### src/rtl/psubsb_seq.sv
// psubsb_seq: multi-cycle packed saturating sub-word subtractor.
// Computes Diff = A - B lane by lane, one lane per clock. Every lane is an
// independent signed LANE_W-bit value that saturates to MAX/MIN on overflow.
//
// Ports:
//   clk    rising-edge clock
//   rst    synchronous, active-high reset (aborts any operation in flight)
//   start  launch request, only accepted in IDLE
//   A, B   packed minuend / subtrahend, lane i = [i*LANE_W +: LANE_W]
//   busy   high while in RUN and DONE
//   done   one-cycle pulse once Diff/ovfl hold the final result
//   Diff   packed saturated difference (registered)
//   ovfl   per-lane saturation flags (registered)
module psubsb_seq #(
  parameter int LANES  = 4,
  parameter int LANE_W = 4
) (
  input  logic                    clk,
  input  logic                    rst,
  input  logic                    start,
  input  logic [LANES*LANE_W-1:0] A,
  input  logic [LANES*LANE_W-1:0] B,
  output logic                    busy,
  output logic                    done,
  output logic [LANES*LANE_W-1:0] Diff,
  output logic [LANES-1:0]        ovfl
);

  localparam int W  = LANES * LANE_W;
  localparam int CW = (LANES > 1) ? $clog2(LANES) : 1;

  localparam logic [LANE_W-1:0] LANE_MAX = {1'b0, {(LANE_W-1){1'b1}}};
  localparam logic [LANE_W-1:0] LANE_MIN = {1'b1, {(LANE_W-1){1'b0}}};

  typedef enum logic [1:0] {
    IDLE,
    RUN,
    DONE
  } state_t;

  state_t          state;
  state_t          next_state;
  logic [CW-1:0]   cnt;
  logic [W-1:0]    op_a;
  logic [W-1:0]    op_b;

  logic [LANE_W-1:0] a_k;
  logic [LANE_W-1:0] b_k;
  logic [LANE_W:0]   d_wide;
  logic [LANE_W-1:0] lane_res;
  logic              lane_ovf;
  logic              last_lane;

  assign last_lane = (cnt == CW'(LANES - 1));

  // Lane arithmetic is one extra bit wide; overflow shows up as the top two
  // bits disagreeing, and the top bit then gives the saturation direction.
  always_comb begin
    a_k      = op_a[cnt*LANE_W +: LANE_W];
    b_k      = op_b[cnt*LANE_W +: LANE_W];
    d_wide   = {a_k[LANE_W-1], a_k} - {b_k[LANE_W-1], b_k};
    lane_ovf = (d_wide[LANE_W] != d_wide[LANE_W-1]);
    lane_res = d_wide[LANE_W-1:0];
    if (lane_ovf) begin
      lane_res = d_wide[LANE_W] ? LANE_MIN : LANE_MAX;
    end
  end

  always_comb begin
    next_state = state;
    case (state)
      IDLE:    if (start) next_state = RUN;
      RUN:     if (last_lane) next_state = DONE;
      DONE:    next_state = IDLE;
      default: next_state = IDLE;
    endcase
  end

  // done is registered from the DONE state, so it rises one edge after the
  // last lane is written and coincides with the first IDLE cycle.
  always_ff @(posedge clk) begin
    if (rst) begin
      state <= IDLE;
      cnt   <= '0;
      op_a  <= '0;
      op_b  <= '0;
      busy  <= 1'b0;
      done  <= 1'b0;
      Diff  <= '0;
      ovfl  <= '0;
    end else begin
      state <= next_state;
      busy  <= (next_state != IDLE);
      done  <= (state == DONE);
      case (state)
        IDLE: begin
          if (start) begin
            op_a <= A;
            op_b <= B;
            Diff <= '0;
            ovfl <= '0;
            cnt  <= '0;
          end
        end
        RUN: begin
          Diff[cnt*LANE_W +: LANE_W] <= lane_res;
          ovfl[cnt]                  <= lane_ovf;
          if (!last_lane) begin
            cnt <= cnt + 1'b1;
          end
        end
        default: ;
      endcase
    end
  end

endmodule

### config.mk
export PLATFORM = ihp-sg13g2
export DESIGN_NAME = psubsb_seq
export DESIGN_NICKNAME = d
export VERILOG_FILES = /design/src/rtl/psubsb_seq.sv
export SDC_FILE = /design/constraint.sdc
export NUM_CORES = 1
export LEC_CHECK = 0
export ABC_AREA = 1
export ABC_CLOCK_PERIOD_IN_PS = 1500
export BUFFER_PORTS_ARGS = -buffer_cell sg13g2_buf_2
export CORE_UTILIZATION = 50
export CTS_CLUSTER_DIAMETER = 150
export DETAILED_ROUTE_END_ITERATION = 10
export HOLD_SLACK_MARGIN = 0.05
export MAX_ROUTING_LAYER = Metal4
export PLACE_DENSITY = 0.83
export SYNTH_ARGS = -nofsm -noshare
export SYNTH_HDL_FRONTEND = slang
export SYNTH_SLANG_ARGS = --single-unit
### constraint.sdc
create_clock -name clk -period 1.5 [get_ports clk]
set_input_delay 0.15 -clock clk [delete_from_list [all_inputs] [get_ports clk]]
set_output_delay 0.15 -clock clk [all_outputs]
set_load 0.05 [all_outputs]
==> results_dict.tcl <==
set metrics [dict create \
    max_cap_violations 0 \
    yosys-top-cells-area "dfrbpq_1 55%, a21oi_1 9.1%, nand2_1 8.1%" \
    hpwl_mm 7.60 \
    cp-end-kind "register" \
    total_power_mw 3.90 \
    path_depth 14 \
    ff2ff_path_depth 14 \
    postLayoutCoreUtil_pct 71.7 \
    die_x_um 137 \
    setup_viol 0 \
    cpLargestDelayFamily "simple AND/OR/NAND/NOR gates" \
    drcViolationCount 0 \
    io_pins 57 \
    dp_slack_ps -7.34 \
    post-place-cells 462 \
    rrSetupSlack_ps 80 \
    die-area_um2 18700 \
    fin_cells 521 \
    crit_end "Diff[0]" \
    cp-start-kind "register" \
    drive_gt1_share_pct 20.3 \
    cp.required_ps 1700 \
    grt_use_metal3_pct 10.8 \
    wl_metal3_mm 3.91 \
    p_per_area_nw_per_um2 546 \
    power_frac_seq_pct 57.0 \
    cp.arrival_ps 1620 \
    fin_crit_ps 1420 \
    crit_path_max_fanout 8 \
    ir_drop_mv 6.20 \
    timing.critical_path.buf_inv 2 \
    wl_metal2_mm 6.33 \
    hold_ws_ps 96.3 \
    grt_start_max_net_pins 17 \
    core_um2 9950 \
    synth_top_area_share_pct 54.7 \
    path_cells "inv_2 -> buf_2 -> nor2_1 -> nor3_1 -> nor2_2 -> nand2_2 -> a21oi_2 -> nand2_2 -> nand2_2 -> nand2_2 -> nand2_2 -> nand2_2 -> nand2_1 -> a21oi_1" \
    syn_avg_cell_area_um2 15.4 \
    drt-total-wl_mm 11.0 \
    initial_core_util_pct 52.2 \
    ant_nets 0 \
    drv_slew 0 \
    cts_root_buf "buf_4" \
    routedWlPerCell_um 21.1 \
    slowest_stage "dfrbpq_2" \
    synth.largest_area_cell "dfrbpq_1" \
    fill_cells 448 \
    drtIter0Drc 152 \
    power_frac_comb_pct 10.9 \
    fmax_mhz 706 \
    cpPeakStageDelay_ps 240 \
    path_class "reg2reg" \
    ys_types 25 \
    overflow 0 \
    route.metal4.wl_um 730 \
    dieHeight_um 137 \
    ys_warn_count 1 \
    cts-htree-levels 4 \
    fanout_violations 1 \
    clock_sinks 58 \
    metal2_usage_pct 23.8 \
    synthCells 338 \
    cts_tree "built" \
    nWellTaps 0 \
    hold_path_class "in2reg" \
    io_buffers 56 \
    drt-vias-per-instance 5.31 \
    ys_ff_latch 58 \
    grt_pass1_vias 2749 \
    worstReg2RegStart "cnt[0]" \
    grtUsageTotal_pct 11.6 \
    clk_pin_slew_ps 30 \
    synth_area_um2 5190 \
    clockBufferDepth 2 \
    tightest_slew_ps 282 \
    drt_first_pass_iters 4 \
    gp_congestion 0.615 \
    violations "max-fanout violations" \
    status "complete, but fails checks" \
    switching_share_pct 18.6 \
    r2r-end "Diff[0]" \
    area_delta_synth_final_pct 37.4 \
    p_leak_nw 227 \
    crit_top_cell "nand2_2" \
    power.clock.fraction_pct 32.1 \
    cts_buffers 17 \
    hold_viol_final 0 \
    p_sw_mw 0.723 \
    fin_ws_ps 83.8 \
    layout.nets 552 \
    busiest_layer "Metal2" \
    fp-row-count 26 \
    antenna_cells 0 \
    antenna_found_initial 0 \
    fin_worst_skew_ps 6.38 \
    clkLatencyLatePin_ps 330 \
    vias 2767 \
    relSlewSlack_pct 88.7 \
    global_route.usage.metal4_pct 0.441 \
    yosysSeqAreaShare_pct 54.7 \
    cp-startpoint "cnt[0]" \
    grt_pass1_wl_mm 17.6 \
    internal_power_mw 3.17 \
    finalCritPeriodShare_pct 94.4 \
]
==> Yosys cell counts, drive strengths merged <==
library cell / instances
a21oi: 53
a221oi: 1
a22oi: 2
and3: 2
buf: 15
dfrbpq: 58
inv: 44
nand2: 70
nand2b: 1
nand3: 9
nor2: 32
nor2b: 3
nor3: 4
o21ai: 39
or2: 1
tiehi: 1
xnor2: 2
xor2: 1
==> cells in the final DEF (no fill, tap or decap), drive strengths merged <==
| cell | synthesis | final |
|---|---|---|
| buf | 15 | 103 |
| nand2 | 70 | 70 |
| tiehi | 1 | 58 |
| dfrbpq | 58 | 58 |
| a21oi | 53 | 53 |
| inv | 44 | 50 |
| o21ai | 39 | 39 |
| dlygate4sd3 | 0 | 32 |
| nor2 | 32 | 32 |
| nand3 | 9 | 9 |
| nor3 | 4 | 4 |
| nor2b | 3 | 3 |
| a22oi | 2 | 2 |
| xnor2 | 2 | 2 |
| and3 | 2 | 2 |
| or2 | 1 | 1 |
| a221oi | 1 | 1 |
| xor2 | 1 | 1 |
| nand2b | 1 | 1 |
==> flip-flops by register name, indices dropped and copies added, names as in the netlist <==
name,cells
done,1
Diff,16
ovfl,4
op_b,16
cnt,2
op_a,16
busy,1
state,2
==> cell type report <==
class	count	area, µm²	area share [%]
timing repair buffer	118	1270	17.7
tie	58	421	5.90
multi-input combinational	220	1930	27.0
clock buffer	17	392	5.49
clock inverter	6	32.7	0.458
sequential	58	2840	39.9
inverter	44	256	3.58
==> metrics by stage <==
stage          instance area, µm²  setup TNS (ps)
5_1_grt                      7140           -58.8
6_report                     7140               0
3_3_place_gp                 6130               0
4_1_cts                      7080               0
3_5_place_dp                 6130           -7.34
2_1_floorplan                5610               0
==> worst min-delay path by stage <==
stage | start | endpoint | slack [ps] | cells after the start
after CTS | B[15] | op_b[15] | 90 | 3
after global placement | op_a[4] | op_a[4] | 280 | 2
after detailed placement | op_a[8] | op_a[8] | 280 | 2
after floorplan | rst | state[1] | 230 | 1
after global routing | B[15] | op_b[15] | 100 | 3
final | B[15] | op_b[15] | 100 | 3
==> repair_timing <==
item	4_1_cts	5_1_grt
hold buffers	32	0
gates resized for setup	1	8
setup buffers	0	4
endpoints found under the hold margin	32	0
setup endpoints to repair	2	19
==> worst reg2reg max path, stage delays in order, from the launching register on <==
cell      delay (ps)
dfrbpq_2         240
inv_2             70
buf_2            110
nor2_1            70
nor3_1            50
nor2_2            90
nand2_2           90
a21oi_2          100
nand2_2           70
nand2_2           50
nand2_2          100
nand2_2           50
nand2_2           80
nand2_1           50
a21oi_1           70
==> layer usage <==
metal	part of all wire, %	vias up
Metal4	6.7	0
Metal5	0	-
Metal3	36	105
Metal1	-	1454
Metal2	58	1208
==> power groups by stage <==
stage	Combinational [mW]	Sequential, mW	Clock [mW]
after floorplan	0.226	2.25	0
after global placement	0.339	2.24	0
after detailed placement	0.349	2.24	0
after CTS	0.402	2.22	1.28
after global routing	0.465	2.23	1.35
final	0.425	2.22	1.25
==> cells by family after synthesis <==
logic type / count (synthesis) / share of synthesized area, %
AO/OA/AOI/OAI: 95 / 16.9
XOR/XNOR: 3 / 0.838
buffers and inverters: 59 / 8.38
flip-flops: 58 / 54.7
other: 1 / 0.140
AND/OR/NAND/NOR: 122 / 19.1
Power figures use the tool's default switching activity.
